--- config.mk ---
export PLATFORM = ihp-sg13g2
export DESIGN_NAME = nasti_stream_arbiter
export DESIGN_NICKNAME = d
export VERILOG_FILES = /design/src/rtl/nasti_stream_pkg.sv /design/src/rtl/nasti_stream_buf.sv /design/src/rtl/nasti_stream_arbiter.sv
export SDC_FILE = /design/constraint.sdc
export NUM_CORES = 1
export LEC_CHECK = 0
export BUFFER_PORTS_ARGS = -buffer_cell sg13g2_buf_1
export CORE_MARGIN = 25
export CORE_UTILIZATION = 46
export CTS_CLUSTER_DIAMETER = 30
export DETAILED_ROUTE_END_ITERATION = 10
export PLACE_DENSITY = 0.9
export SYNTH_ARGS = -nofsm -noshare
export SYNTH_HDL_FRONTEND = slang
export SYNTH_SLANG_ARGS = --single-unit
--- constraint.sdc ---
create_clock -name aclk -period 1.55 [get_ports aclk]
set_clock_uncertainty 0.05 [all_clocks]
set_input_delay 0.2325 -clock aclk [delete_from_list [all_inputs] [get_ports aclk]]
set_output_delay 0.2325 -clock aclk [all_outputs]
set_load 0.005 [all_outputs]
--- src/rtl/nasti_stream_pkg.sv ---
// nasti_stream_pkg
//   Shared types and helpers for the NASTI-stream arbiter slice.
//   - arb_state_t : arbiter lock state (IDLE / LOCKED)
//   - pick_t      : result of a round-robin search (found flag + index)
//   - rr_pick()   : round-robin winner search starting after the last grant
//   - idx_width() : index width for an N-entry select, never below 1
package nasti_stream_pkg;

  // Widest request vector rr_pick() can search.
  localparam int unsigned MAX_PORT = 32;

  typedef enum logic {
    IDLE   = 1'b0,
    LOCKED = 1'b1
  } arb_state_t;

  typedef struct packed {
    logic        found;
    logic [31:0] idx;
  } pick_t;

  function automatic int unsigned idx_width(input int unsigned n);
    return (n > 1) ? $clog2(n) : 1;
  endfunction

  // Searches req[last+1], req[last+2], ... with wrap at n and returns the
  // first requester. last must be below n; n must not exceed MAX_PORT.
  function automatic pick_t rr_pick(input logic [MAX_PORT-1:0] req,
                                    input int unsigned         last,
                                    input int unsigned         n);
    pick_t       r;
    int unsigned i;
    r.found = 1'b0;
    r.idx   = '0;
    for (int unsigned off = 1; off <= MAX_PORT; off++) begin
      if (off <= n) begin
        i = last + off;
        if (i >= n) begin
          i = i - n;
        end
        if (!r.found && req[i]) begin
          r.found = 1'b1;
          r.idx   = i;
        end
      end
    end
    return r;
  endfunction

endpackage

--- src/rtl/nasti_stream_buf.sv ---
// nasti_stream_buf
//   Small registered FIFO used as the arbiter output stage.
//   Both in_ready and out_valid are decoded from the registered fill level,
//   so a pop in the same cycle never frees a slot for a push on a full buffer.
// Ports
//   aclk, aresetn        : clock, asynchronous active-low reset (empties FIFO)
//   in_valid/in_ready    : write side handshake, in_data payload
//   out_valid/out_ready  : read side handshake, out_data payload (head entry)
module nasti_stream_buf #(
  parameter  int unsigned WIDTH    = 8,
  parameter  int unsigned BUF_SIZE = 2,
  localparam int unsigned PTR_W    = (BUF_SIZE > 1) ? $clog2(BUF_SIZE) : 1,
  localparam int unsigned CNT_W    = $clog2(BUF_SIZE + 1)
) (
  input  logic             aclk,
  input  logic             aresetn,
  input  logic             in_valid,
  output logic             in_ready,
  input  logic [WIDTH-1:0] in_data,
  output logic             out_valid,
  input  logic             out_ready,
  output logic [WIDTH-1:0] out_data
);

  logic [WIDTH-1:0] mem [BUF_SIZE];
  logic [PTR_W-1:0] wr_ptr;
  logic [PTR_W-1:0] rd_ptr;
  logic [CNT_W-1:0] count;
  logic             push;
  logic             pop;

  function automatic logic [PTR_W-1:0] next_ptr(input logic [PTR_W-1:0] p);
    return (p == PTR_W'(BUF_SIZE - 1)) ? '0 : p + 1'b1;
  endfunction

  assign in_ready  = (count != CNT_W'(BUF_SIZE));
  assign out_valid = (count != '0);
  assign push      = in_valid && in_ready;
  assign pop       = out_valid && out_ready;
  assign out_data  = mem[rd_ptr];

  always_ff @(posedge aclk or negedge aresetn) begin
    if (!aresetn) begin
      wr_ptr <= '0;
      rd_ptr <= '0;
      count  <= '0;
    end else begin
      if (push) begin
        wr_ptr <= next_ptr(wr_ptr);
      end
      if (pop) begin
        rd_ptr <= next_ptr(rd_ptr);
      end
      case ({push, pop})
        2'b10:   count <= count + 1'b1;
        2'b01:   count <= count - 1'b1;
        default: count <= count;
      endcase
    end
  end

  // Payload storage carries no reset; validity is tracked by count alone.
  always_ff @(posedge aclk) begin
    if (push) begin
      mem[wr_ptr] <= in_data;
    end
  end

endmodule

--- src/rtl/nasti_stream_arbiter.sv ---
// nasti_stream_arbiter
//   Packet-granular round-robin merge of N_PORT NASTI-stream sources onto a
//   single destination. A grant is held from the first beat of a packet until
//   its t_last beat is accepted, so packets never interleave. With TAG_ID=1
//   the granted port index replaces t_id on the output.
// Ports
//   aclk, areset          : clock, asynchronous active-high reset
//   src_t_*  [N_PORT]     : source stream channels (valid/ready/payload)
//   dest_t_*              : merged stream, driven from a 2-entry buffer
//   grant_idx             : current or most recently granted port
//   locked                : high while a multi-beat packet is in progress
module nasti_stream_arbiter
  import nasti_stream_pkg::*;
#(
  parameter  int unsigned N_PORT     = 4,
  parameter  int unsigned ID_WIDTH   = 2,
  parameter  int unsigned DEST_WIDTH = 1,
  parameter  int unsigned USER_WIDTH = 1,
  parameter  int unsigned DATA_WIDTH = 64,
  parameter  int unsigned TAG_ID     = 1,
  localparam int unsigned IDX_W      = (N_PORT > 1) ? $clog2(N_PORT) : 1,
  localparam int unsigned STRB_WIDTH = DATA_WIDTH / 8
) (
  input  logic                                   aclk,
  input  logic                                   areset,

  input  logic [N_PORT-1:0]                      src_t_valid,
  output logic [N_PORT-1:0]                      src_t_ready,
  input  logic [N_PORT-1:0][DATA_WIDTH-1:0]      src_t_data,
  input  logic [N_PORT-1:0][STRB_WIDTH-1:0]      src_t_strb,
  input  logic [N_PORT-1:0][STRB_WIDTH-1:0]      src_t_keep,
  input  logic [N_PORT-1:0]                      src_t_last,
  input  logic [N_PORT-1:0][ID_WIDTH-1:0]        src_t_id,
  input  logic [N_PORT-1:0][DEST_WIDTH-1:0]      src_t_dest,
  input  logic [N_PORT-1:0][USER_WIDTH-1:0]      src_t_user,

  output logic                                   dest_t_valid,
  input  logic                                   dest_t_ready,
  output logic [DATA_WIDTH-1:0]                  dest_t_data,
  output logic [STRB_WIDTH-1:0]                  dest_t_strb,
  output logic [STRB_WIDTH-1:0]                  dest_t_keep,
  output logic                                   dest_t_last,
  output logic [ID_WIDTH-1:0]                    dest_t_id,
  output logic [DEST_WIDTH-1:0]                  dest_t_dest,
  output logic [USER_WIDTH-1:0]                  dest_t_user,

  output logic [IDX_W-1:0]                       grant_idx,
  output logic                                   locked
);

  localparam int unsigned BEAT_W = DATA_WIDTH + 2 * STRB_WIDTH + 1 +
                                   ID_WIDTH + DEST_WIDTH + USER_WIDTH;

  arb_state_t        state;
  logic [IDX_W-1:0]  last_grant;
  logic [IDX_W-1:0]  sel;
  pick_t             pick;
  logic              grantable;
  logic              buf_ready;
  logic              buf_aresetn;
  logic              accept;
  logic              sel_last;
  logic [ID_WIDTH-1:0] beat_id;
  logic [BEAT_W-1:0] in_beat;
  logic [BEAT_W-1:0] out_beat;

  // Port selection: the held grant while locked, otherwise the round-robin
  // winner of this cycle. Ready is steered only to the selected port and is
  // forced low while reset is asserted.
  always_comb begin
    pick        = rr_pick(MAX_PORT'(src_t_valid), 32'(last_grant), N_PORT);
    sel         = grant_idx;
    grantable   = 1'b1;
    if (state == IDLE) begin
      sel       = IDX_W'(pick.idx);
      grantable = pick.found;
    end
    src_t_ready = '0;
    if (grantable && buf_ready && !areset) begin
      src_t_ready[sel] = 1'b1;
    end
    accept   = src_t_valid[sel] && src_t_ready[sel];
    sel_last = src_t_last[sel];
    beat_id  = (TAG_ID != 0) ? ID_WIDTH'(sel) : src_t_id[sel];
    in_beat  = {src_t_data[sel], src_t_strb[sel], src_t_keep[sel], sel_last,
                beat_id, src_t_dest[sel], src_t_user[sel]};
  end

  // A single-beat packet (t_last on the first beat) never enters LOCKED.
  always_ff @(posedge aclk or posedge areset) begin
    if (areset) begin
      state      <= IDLE;
      last_grant <= IDX_W'(N_PORT - 1);
      grant_idx  <= '0;
      locked     <= 1'b0;
    end else if (accept) begin
      last_grant <= sel;
      grant_idx  <= sel;
      if (sel_last) begin
        state  <= IDLE;
        locked <= 1'b0;
      end else begin
        state  <= LOCKED;
        locked <= 1'b1;
      end
    end
  end

  assign buf_aresetn = ~areset;

  nasti_stream_buf #(
    .WIDTH    (BEAT_W),
    .BUF_SIZE (2)
  ) u_buf (
    .aclk      (aclk),
    .aresetn   (buf_aresetn),
    .in_valid  (accept),
    .in_ready  (buf_ready),
    .in_data   (in_beat),
    .out_valid (dest_t_valid),
    .out_ready (dest_t_ready),
    .out_data  (out_beat)
  );

  assign {dest_t_data, dest_t_strb, dest_t_keep, dest_t_last,
          dest_t_id, dest_t_dest, dest_t_user} = out_beat;

endmodule
==> flow_metrics.env, run 1 <==
export IMPL_ys_types=29
export IMPL_max_vdd_ir_drop_mv=23.8
export IMPL_r2r_setup_slack_ns=-0.20
export IMPL_r2r_end="u_buf.mem[1][43]"
export IMPL_synth_flop_cell="dfrbpq_1"
export IMPL_critPathMaxFanout=8
export IMPL_powerDensity_mw_per_mm2=1120
export IMPL_crit_chain="and3_1 > nor3_2 > a22oi_1 > buf_2 > mux2_1 > a22oi_1 > buf_1 > nand2b_2 > buf_8 > buf_16 > mux2_1"
export IMPL_max_slew_worst_pin_slew_ns=0.247
export IMPL_ios=440
export IMPL_leakage_nw=1040
export IMPL_synthXorXnorAreaFrac=0.00241
export IMPL_synth_seq_area_share=0.485
export IMPL_gr_total_overflow=0
export IMPL_violations="max-fanout violations, negative setup slack"
export IMPL_synth_top_cell_by_area="dfrbpq_1"
export IMPL_gp_congestion=0.654
export IMPL_hold_viol_final=0
export IMPL_whs_endpoint="u_buf.rd_ptr"
export IMPL_critical_path_top_delay_family="buffers and inverters"
export IMPL_dieArea_mm2=0.0616
export IMPL_cts_num_sinks=179
export IMPL_start_util=0.466
export IMPL_drv_max_cap_violation_count=0
export IMPL_drv_slew=0
export IMPL_cp_required_ns=1.75
export IMPL_n_antenna_cell=0
export IMPL_power_switching_mw=7.44
export IMPL_crit_slowest_cell="dfrbpq_2"
export IMPL_drt_pass1_iter_count=4
export IMPL_status="complete, but fails checks"
export IMPL_synth_compound_area_frac=0.0108
export IMPL_routed_via_density=5.61
export IMPL_rsz0062_at_grt="true"
export IMPL_synth_comb_area_leader="multiplexers"
export IMPL_fin_crit_ns=1.75
export IMPL_vias=7806
export IMPL_critical_path_class="flip-flop to flip-flop"
export IMPL_rr_startpoint="last_grant[0]"
export IMPL_fin_nets=1728
export IMPL_syn_to_final_growth_pct=45.9
export IMPL_htreeDepth=5
export IMPL_wl_per_cell_um=35.5
export IMPL_arrival_ns=1.95
export IMPL_ant_nets=0
export IMPL_cts_buffers=49
export IMPL_place_hpwl_um=41300
export IMPL_synth_top_area_frac=0.485
export IMPL_combPwrFrac=0.489
export IMPL_finalSetupViolCount=173
export IMPL_synth_area_leaders="dfrbpq_1 49%, mux2_1 26%, mux4_1 18%"
export IMPL_reg2regPathDepth=11
export IMPL_power_switching_share=0.253
export IMPL_fmax_mhz=572
export IMPL_cp_end_kind="flip-flop"
export IMPL_timing_final_ws_setup_ns=-0.197
export IMPL_tapCellCount=0
export IMPL_min_path_cells=3
export IMPL_crit_buf_inv=4
export IMPL_row_count=52
export IMPL_dp_slack_ns=-0.619
export IMPL_drtIter0Drc=354
export IMPL_whs_ns=0.0831
export IMPL_port_buffers=431
export IMPL_yosysMostFrequentCell="mux2_1"
export IMPL_cts_tree="built"
export IMPL_drive_gt1_frac=0.119
export IMPL_clkPwrFrac=0.156
export IMPL_worstSetupStartpointType="flip-flop"
export IMPL_grt_start_max_net_pins=17
export IMPL_drc_errors=0
export IMPL_pwr_share_seq=0.354
export IMPL_hp_class="input pin to flip-flop"
export IMPL_yosysWarnings=1
export IMPL_grt_pass1_wl_um=70000
export IMPL_max_slew_margin=0.902
export IMPL_die_width_um=248
export IMPL_synthCells=637
export IMPL_wl_um=49500
export IMPL_synth_cell_area_mm2=0.0181
export IMPL_synth_mux_area_frac=0.433
export IMPL_synthSimpleGateAreaFrac=0.0157
export IMPL_finalCritPeriodShare=1.13
export IMPL_antenna_found_initial=0
export IMPL_slowest_delay_ns=0.21
export IMPL_clk_pin_slew_ns=0.03
export IMPL_syn_area_per_cell_um2=28.4
export IMPL_clk_path_buf_depth=3
export IMPL_internal_power_mw=22.0
export IMPL_die_y_um=248
export IMPL_cts_root_buf="buf_8"
export IMPL_fillers=1598
export IMPL_grt_pass1_vias=8422
export IMPL_track_usage=0.102
export IMPL_core_mm2=0.0388
export IMPL_min_from="dest_t_ready"
export IMPL_drv_fanout=1
export IMPL_clock_latency_ns=0.37
export IMPL_ys_top_cells_by_count="256 x mux2_1, 179 x dfrbpq_1, 83 x mux4_1"
export IMPL_yosys_register_bits=179
==> worst max-delay path by stage <==
stage / start / end / slack [ns] / cells past startpoint
2_1_floorplan: src_t_valid[3] / u_buf.mem[0][3] / -0.04 / 12
3_3_place_gp: src_t_valid[1] / u_buf.mem[0][65] / -0.22 / 11
6_report: last_grant[0] / u_buf.mem[1][43] / -0.20 / 11
5_1_grt: last_grant[0] / u_buf.mem[1][43] / -0.30 / 11
4_1_cts: last_grant[0] / u_buf.mem[0][45] / -0.18 / 12
3_5_place_dp: src_t_valid[1] / u_buf.mem[0][64] / -0.62 / 10
==> kinds of logic (layout without fill, tap and decap cells) <==
family | count (synthesis) | count (layout)
buffers and inverters | 62 | 648
muxes | 340 | 340
and+or+nand+nor | 33 | 33
xor gates and xnor gates | 3 | 3
AOI/OAI and AO/OA | 19 | 19
DFF | 179 | 179
other | 1 | 170
==> tightest hold or removal path, stage by stage <==
cell and delay [ns]:
buf_1 0.10, nand2_1 0.07, xnor2_1 0.06
==> cells in the final DEF, fill, tap and decap left out, types with 3 or more instances in the layout <==
cell type / netlist / final
a21oi_1: 6 / 6
buf_1: 18 / 477
buf_16: 7 / 55
buf_2: 13 / 20
buf_4: 3 / 4
buf_8: 12 / 70
dfrbpq_1: 179 / 176
dfrbpq_2: 0 / 3
inv_1: 9 / 21
mux2_1: 256 / 256
mux4_1: 83 / 83
nand2_1: 12 / 10
nand2b_1: 4 / 3
nor2_1: 7 / 3
nor2_2: 1 / 5
o21ai_1: 7 / 7
tiehi: 1 / 170
xnor2_1: 3 / 3
==> stage by stage <==
step           cell area (µm²)  TNS (ns)  total power, mW   util  cells
3_3_place_gp             23600    -31.85             23.0  0.608   1301
2_1_floorplan            19500     -3.08             19.0      -    806
3_5_place_dp             23600    -46.70             23.5  0.609   1303
4_1_cts                  26100    -23.81             29.3  0.674   1383
6_report                 26400    -27.13             29.4  0.680   1392
5_1_grt                  26400    -45.04             30.7  0.680   1392
==> flip-flops by register name (all words and copies together), names as in the netlist <==
register	cells
u_buf.mem	170
u_buf.rd_ptr	1
u_buf.wr_ptr	1
last_grant	2
state	1
grant_idx	2
u_buf.count	2
==> power by group through the flow <==
stage / sequential [mW] / clock (mW) / combinational [mW]
floorplan: 10.1 / 0 / 8.93
global placement: 10.4 / 0 / 12.7
detailed placement: 10.5 / 0 / 13.0
CTS: 10.4 / 4.65 / 14.3
global route: 10.6 / 4.85 / 15.2
finish: 10.4 / 4.60 / 14.4
==> routing by layer <==
layer	routed length, µm	global-route usage	up-vias
Metal3	21900	0.162	155
Metal1	-	-	4013
Metal5	0	0	-
Metal2	26300	0.253	3638
Metal4	1210	0.00204	0
==> area by class of cell <==
type / count / area [µm²] / area share
repair buffers: 577 / 6340 / 0.241
flip-flops and latches: 179 / 8770 / 0.333
clock buffers: 49 / 1500 / 0.0570
inverters: 9 / 54.4 / 0.00206
clock inverters: 13 / 70.8 / 0.00268
multi-input cells: 395 / 8390 / 0.318
tie cells: 170 / 1230 / 0.0468
==> repair_timing <==
action                                  CTS  global route
hold buffers                              0             0
setup buffers                            20            11
pin swaps                                 9             7
endpoints found under the setup margin  206           235
gates resized for setup                  81            19
endpoints found under the hold margin     0             0
(Power assumes the default switching activity.)
==> run 2, diff against run 1 <==
--- a/config.mk
+++ b/config.mk
@@ -13,4 +13,5 @@
 export PLACE_DENSITY = 0.9
 export SYNTH_ARGS = -nofsm -noshare
 export SYNTH_HDL_FRONTEND = slang
+export SYNTH_HIERARCHICAL = 1
 export SYNTH_SLANG_ARGS = --single-unit
==> run 2 against run 1 <==
Compared with the run above:
- the flow still finishes with violations (max-fanout violations, negative setup slack)
- global-route usage hardly changed
- sequential share of layout area rose by 0.36 points
- design area shrank 1.1%
- combinational power barely moved
- first-iteration DRC count unchanged
- fmax down 5.9%
- largest power group unchanged
==> flow_metrics.env, run 2 <==
export IMPL_reg2regPathDepth=10
export IMPL_htreeDepth=5
export IMPL_min_path_cells=2
export IMPL_dp_cells=1340
export IMPL_cts_root_buf="buf_8"
export IMPL_clock_latency_ns=0.37
export IMPL_port_buffers=431
export IMPL_fin_tns_setup_ns=-48.15
export IMPL_antenna_found_initial=0
export IMPL_die_y_um=251
export IMPL_grt_start_max_net_pins=17
export IMPL_ant_nets=0
export IMPL_rr_startpoint="last_grant[1]"
export IMPL_synth_area_leaders="dfrbpq_1 47%, mux2_1 25%, mux4_1 17%"
export IMPL_layout_common_cells="494 x buf_1, 258 x mux2_1, 176 x dfrbpq_1, 170 x tiehi, 83 x mux4_1"
export IMPL_hold_viol_final=0
export IMPL_row_count=52
export IMPL_cp_end_kind="flip-flop"
export IMPL_synth_seq_area_share=0.472
export IMPL_ys_top_cells_by_count="258 x mux2_1, 179 x dfrbpq_1, 83 x mux4_1"
export IMPL_crit_chain="or3_1 > and3_1 > or4_1 > a21o_1 > a221oi_1 > buf_2 > and3_2 > buf_16 > buf_16 > mux2_1"
export IMPL_die_width_um=251
export IMPL_top_register="u_buf/mem"
export IMPL_vias=7993
export IMPL_synth_flop_cell="dfrbpq_1"
export IMPL_drv_max_cap_violation_count=0
export IMPL_fin_nets=1767
export IMPL_violations="max-fanout violations, negative setup slack"
export IMPL_yosysWarnings=4
export IMPL_r2r_setup_slack_ns=-0.31
export IMPL_drv_slew=0
export IMPL_wl_per_cell_um=35.0
export IMPL_drt_pass1_iter_count=5
export IMPL_instances_no_fill=1431
export IMPL_gr_total_overflow=0
export IMPL_start_util=0.472
export IMPL_r2r_end="u_buf/mem[1][66]"
export IMPL_whs_endpoint="u_buf/count[1]"
export IMPL_fin_crit_ns=1.86
export IMPL_hp_class="input pin to flip-flop"
export IMPL_p_total_mw=29.9
export IMPL_ys_types=36
export IMPL_grt_pass1_wl_um=71100
export IMPL_track_usage=0.102
export IMPL_dieArea_mm2=0.0630
export IMPL_cts_tree="built"
export IMPL_n_antenna_cell=0
export IMPL_largest_register_ffs=170
export IMPL_max_slew_margin=0.883
export IMPL_ios=440
export IMPL_fmax_mhz=539
export IMPL_status="complete, but fails checks"
export IMPL_syn_to_final_growth_pct=40.4
export IMPL_synth_top_area_frac=0.472
export IMPL_final_common_cell="buf_1"
export IMPL_arrival_ns=2.05
export IMPL_clk_path_buf_depth=3
export IMPL_cp_required_ns=1.74
export IMPL_critPathLaunch="last_grant[1]"
export IMPL_wl_um=50000
export IMPL_drtIter0Drc=354
export IMPL_worstSetupStartpointType="flip-flop"
export IMPL_timing_final_ws_setup_ns=-0.306
export IMPL_yosysMostFrequentCell="mux2_1"
export IMPL_min_from="dest_t_ready"
export IMPL_clk_pin_slew_ns=0.03
export IMPL_rsz0062_at_grt="true"
export IMPL_critical_path_class="flip-flop to flip-flop"
export IMPL_cts_num_sinks=179
export IMPL_grt_pass1_vias=8776
export IMPL_max_slew_worst_pin_slew_ns=0.294
export IMPL_cts_buffers=49
export IMPL_synthCells=662
export IMPL_crit_slowest_cell="and3_2"
export IMPL_routed_via_density=5.59
export IMPL_synth_cell_area_mm2=0.0186
export IMPL_gp_congestion=0.641
export IMPL_core_mm2=0.0393
export IMPL_yosys_register_bits=179
export IMPL_tapCellCount=0
export IMPL_finalSetupViolCount=182
export IMPL_finalCritPeriodShare=1.20
export IMPL_drive_gt1_frac=0.118
export IMPL_max_vdd_ir_drop_mv=31.8
export IMPL_syn_area_per_cell_um2=28.1
export IMPL_dp_slack_ns=-0.572
export IMPL_drv_fanout=1
export IMPL_slowest_delay_ns=0.23
export IMPL_synth_top_cell_by_area="dfrbpq_1"
export IMPL_critPathMaxFanout=8
export IMPL_leakage_nw=1070
export IMPL_place_hpwl_um=41700
export IMPL_drc_errors=0
export IMPL_worst_path_most_repeated_cell="buf_16"
export IMPL_powerDensity_mw_per_mm2=1140
run 2: cell count changes in the layout (fill, tap and decap cells not counted), sizes merged, moves of 3 or more:
cell    change
buf        +18
inv         +4
nand2       -3
nand3b      +3
nor2b       +7
nor3        +4
run 2: layout make-up:
type | instances | area [µm²]
Tie cell | 170 | 1230
Clock inverter | 13 | 70.8
Multi-Input combinational cell | 412 | 8580
Fill cell | 1702 | 13300
Sequential cell | 179 | 8770
Inverter | 13 | 92.5
Timing Repair Buffer | 595 | 5820
Clock buffer | 49 | 1500
run 2: cell families after synthesis:
kind of cell,Yosys count,synth area share
multiplexers,341,0.422
buffers and inverters,70,0.0677
AO/OA/AOI/OAI,19,0.0107
AND/OR/NAND/NOR,50,0.0255
XOR/XNOR,2,0.00156
other,1,0.000391
flip-flops,179,0.472
run 2: what timing repair did:
| action | CTS | global route |
|---|---|---|
| gates cloned | 0 | 0 |
| hold buffers | 0 | 0 |
| gates resized for setup | 63 | 34 |
| setup buffers | 25 | 9 |
| setup endpoints to repair | 223 | 232 |
| pin swaps | 12 | 4 |
run 2: how the worst max path moves through the flow:
stage | to | slack [ns] | cells past startpoint
6_report | u_buf/mem[1][66] | -0.31 | 10
5_1_grt | u_buf/mem[1][41] | -0.45 | 11
4_1_cts | u_buf/mem[0][79] | -0.30 | 13
3_5_place_dp | u_buf/mem[1][8] | -0.57 | 12
3_3_place_gp | u_buf/mem[0][33] | -0.42 | 13
2_1_floorplan | u_buf/mem[1][38] | -0.41 | 15
run 2: power breakdown:
group	switching, mW	total [mW]	internal (mW)
logic	5.43	14.7	9.30
clock network	1.52	4.60	3.09
registers	0.883	10.5	9.63
total	7.83	29.9	22.0
run 2: routing by layer:
metal	up-vias	GRT usage	wire length, µm
Metal1	4117	-	-
Metal2	3695	0.260	27500
Metal3	181	0.157	21300
Metal4	0	0.00146	1180
Metal5	-	0	0
run 2: worst max-delay path, delay by kind of cell, from the launching register on:
| kind | cells | cell delay (ns) |
|---|---|---|
| and+or+nand+nor | 4 | 0.70 |
| buffers and inverters | 3 | 0.33 |
| AOI/OAI and AO/OA | 2 | 0.28 |
| DFF | 1 | 0.21 |
| muxes | 1 | 0.17 |
run 2: through the flow:
step / instance area, µm² / hold WS (ns) / utilization
2_1_floorplan: 20000 / 0.230 / -
3_3_place_gp: 23400 / 0.249 / 0.596
3_5_place_dp: 23500 / 0.256 / 0.596
4_1_cts: 25800 / 0.0192 / 0.655
5_1_grt: 26100 / 0.0441 / 0.663
6_report: 26100 / 0.0471 / 0.663
==> run 3, diff against run 2 <==
--- a/config.mk
+++ b/config.mk
@@ -6,10 +6,14 @@
 export NUM_CORES = 1
 export LEC_CHECK = 0
 export BUFFER_PORTS_ARGS = -buffer_cell sg13g2_buf_1
+export CAP_MARGIN = 10
+export CELL_PAD_IN_SITES_DETAIL_PLACEMENT = 1
+export CELL_PAD_IN_SITES_GLOBAL_PLACEMENT = 1
 export CORE_MARGIN = 25
-export CORE_UTILIZATION = 46
+export CORE_UTILIZATION = 38
 export CTS_CLUSTER_DIAMETER = 30
 export DETAILED_ROUTE_END_ITERATION = 10
+export GPL_ROUTABILITY_DRIVEN = 0
 export PLACE_DENSITY = 0.9
 export SYNTH_ARGS = -nofsm -noshare
 export SYNTH_HDL_FRONTEND = slang
==> run 3 against run 2 <==
Compared with the run above:
- the flow still finishes with violations (max-fanout violations, negative setup slack)
- clock-buffer cell count unchanged
- routed wire length grew 9.2%
- global-route usage fell by 0.61 points
- cell count grew 1.1%
- flip-flop and latch count is the same
- non-clock buffer count up 16
- sequential share of layout area decreased by 1.1 points
- fmax down 7.1%
- via count rose by 0.76%
- first-iteration DRC count up 5.4%
==> flow_metrics.env, run 3 (same netlist as run 2, synthesis figures left out) <==
export IMPL_fmax_mhz=500
export IMPL_cts_tree="built"
export IMPL_htreeDepth=5
export IMPL_drtIter0Drc=373
export IMPL_drv_slew=0
export IMPL_grt_pass1_wl_um=77900
export IMPL_top_register="u_buf/mem"
export IMPL_power_switching_share=0.264
export IMPL_routed_via_density=5.57
export IMPL_final_common_cell="buf_1"
export IMPL_finalCritPeriodShare=1.29
export IMPL_internal_power_mw=22.9
export IMPL_r2r_setup_slack_ns=-0.45
export IMPL_worstSetupStartpointType="flip-flop"
export IMPL_drc_errors=0
export IMPL_grt_pass1_vias=9111
export IMPL_rsz0062_at_grt="true"
export IMPL_clk_pin_slew_ns=0.03
export IMPL_wl_per_cell_um=37.8
export IMPL_critPathMaxFanout=8
export IMPL_timing_final_ws_setup_ns=-0.448
export IMPL_cts_hold_buffers=0
export IMPL_die_width_um=271
export IMPL_critical_path_class="flip-flop to flip-flop"
export IMPL_pwr_share_seq=0.338
export IMPL_max_slew_worst_pin_slew_ns=0.269
export IMPL_wl_metal3_um=23100
export IMPL_hold_viol_final=0
export IMPL_critPathLaunch="last_grant[0]"
export IMPL_metal4WireLength_um=504
export IMPL_r2r_end="u_buf/mem[0][52]"
export IMPL_cp_end_kind="flip-flop"
export IMPL_whs_ns=0.0597
export IMPL_row_count=58
export IMPL_finalSetupViolCount=182
export IMPL_wl_metal2_um=31000
export IMPL_violations="max-fanout violations, negative setup slack"
export IMPL_port_buffers=431
export IMPL_cts_buffers=49
export IMPL_cts_num_sinks=179
export IMPL_max_slew_margin=0.893
export IMPL_ios=440
export IMPL_n_antenna_cell=0
export IMPL_clock_latency_ns=0.37
export IMPL_fin_crit_ns=2.00
export IMPL_drt_pass1_iter_count=4
export IMPL_drv_max_cap_violation_count=0
export IMPL_place_hpwl_um=44900
export IMPL_die_y_um=271
export IMPL_cts_root_buf="buf_8"
export IMPL_tapCellCount=0
export IMPL_fin_nets=1783
export IMPL_arrival_ns=2.19
export IMPL_clk_path_buf_depth=3
export IMPL_layout_common_cells="496 x buf_1, 258 x mux2_1, 176 x dfrbpq_1, 170 x tiehi, 83 x mux4_1"
export IMPL_ant_nets=0
export IMPL_track_usage=0.0959
export IMPL_rr_startpoint="last_grant[0]"
export IMPL_start_util=0.385
export IMPL_clkPwrFrac=0.149
export IMPL_hp_class="input pin to flip-flop"
export IMPL_cp_required_ns=1.74
export IMPL_core_mm2=0.0483
export IMPL_max_vdd_ir_drop_mv=13.5
export IMPL_status="complete, but fails checks"
export IMPL_gr_total_overflow=0
export IMPL_reg2regPathDepth=14
export IMPL_powerDensity_mw_per_mm2=1160
export IMPL_vias=8054
export IMPL_antenna_found_initial=0
export IMPL_wl_um=54600
export IMPL_drv_fanout=1
export IMPL_fin_area_mm2=0.0269
export IMPL_power_switching_mw=8.22
export IMPL_grt_start_max_net_pins=17
export IMPL_crit_end="u_buf/mem[0][52]"
export IMPL_largest_register_ffs=170
export IMPL_combPwrFrac=0.513
export IMPL_drive_gt1_frac=0.129
export IMPL_syn_to_final_growth_pct=44.9
export IMPL_placed_area_mm2=0.0239
export IMPL_leakage_nw=1430
export IMPL_dieArea_mm2=0.0735
==> run 3: what timing repair did <==
action,4_1_cts,5_1_grt
pin swaps,14,11
endpoints found under the setup margin,258,194
hold endpoints to repair,0,0
gates resized for setup,87,31
setup buffers,26,15
==> run 3: routing by layer <==
layer   part of all wire  vias up  GRT usage
Metal5                 0        -          0
Metal4            0.0092        0    0.00124
Metal3              0.42       92      0.145
Metal2              0.57     3818      0.248
Metal1                 -     4144          -
==> run 3: critical path: stages, from the launching register on <==
cell      delay (ns)
dfrbpq_2        0.23
nand2_1         0.09
a22oi_1         0.13
nor2b_2         0.07
or4_1           0.22
a21o_1          0.13
a221oi_1        0.17
buf_2           0.13
inv_2           0.03
nor3_2          0.10
buf_8           0.12
buf_16          0.08
buf_16          0.08
buf_16          0.08
mux2_1          0.16
==> run 3: cell type report <==
cell class | instances | area [µm²]
fill | 2971 | 21400
sequential | 179 | 8770
multi-input combinational | 412 | 8610
timing repair buffer | 611 | 6650
clock buffer | 49 | 1500
tie | 170 | 1230
inverter | 13 | 92.5
clock inverter | 13 | 70.8
==> run 3: power by group through the flow <==
stage | logic (mW) | registers [mW] | clock network [mW]
after CTS | 15.7 | 10.5 | 4.67
after detailed placement | 14.3 | 10.6 | 0
after global routing | 16.9 | 10.7 | 4.90
after floorplan | 10.1 | 10.2 | 0
after global placement | 13.9 | 10.5 | 0
final | 16.0 | 10.5 | 4.63
==> run 3: through the flow <==
stage / utilization / cells / setup TNS [ns] / setup WS (ns) / power [mW]
4_1_cts: 0.552 / 1440 / -55.39 / -0.383 / 30.9
6_report: 0.558 / 1447 / -68.58 / -0.448 / 31.1
3_3_place_gp: 0.495 / 1348 / -69.24 / -0.452 / 24.3
3_5_place_dp: 0.495 / 1352 / -88.40 / -0.766 / 24.9
2_1_floorplan: - / 831 / -66.22 / -0.410 / 20.2
5_1_grt: 0.558 / 1447 / -90.16 / -0.574 / 32.6
==> run 3: worst min path at each step <==
stage | end | depth (start not counted) | start
3_3_place_gp | u_buf/wr_ptr | 1 | u_buf/wr_ptr
4_1_cts | u_buf/count[1] | 2 | dest_t_ready
5_1_grt | u_buf/count[1] | 2 | dest_t_ready
6_report | u_buf/count[1] | 2 | dest_t_ready
2_1_floorplan | u_buf/wr_ptr | 1 | u_buf/wr_ptr
3_5_place_dp | u_buf/wr_ptr | 1 | u_buf/wr_ptr
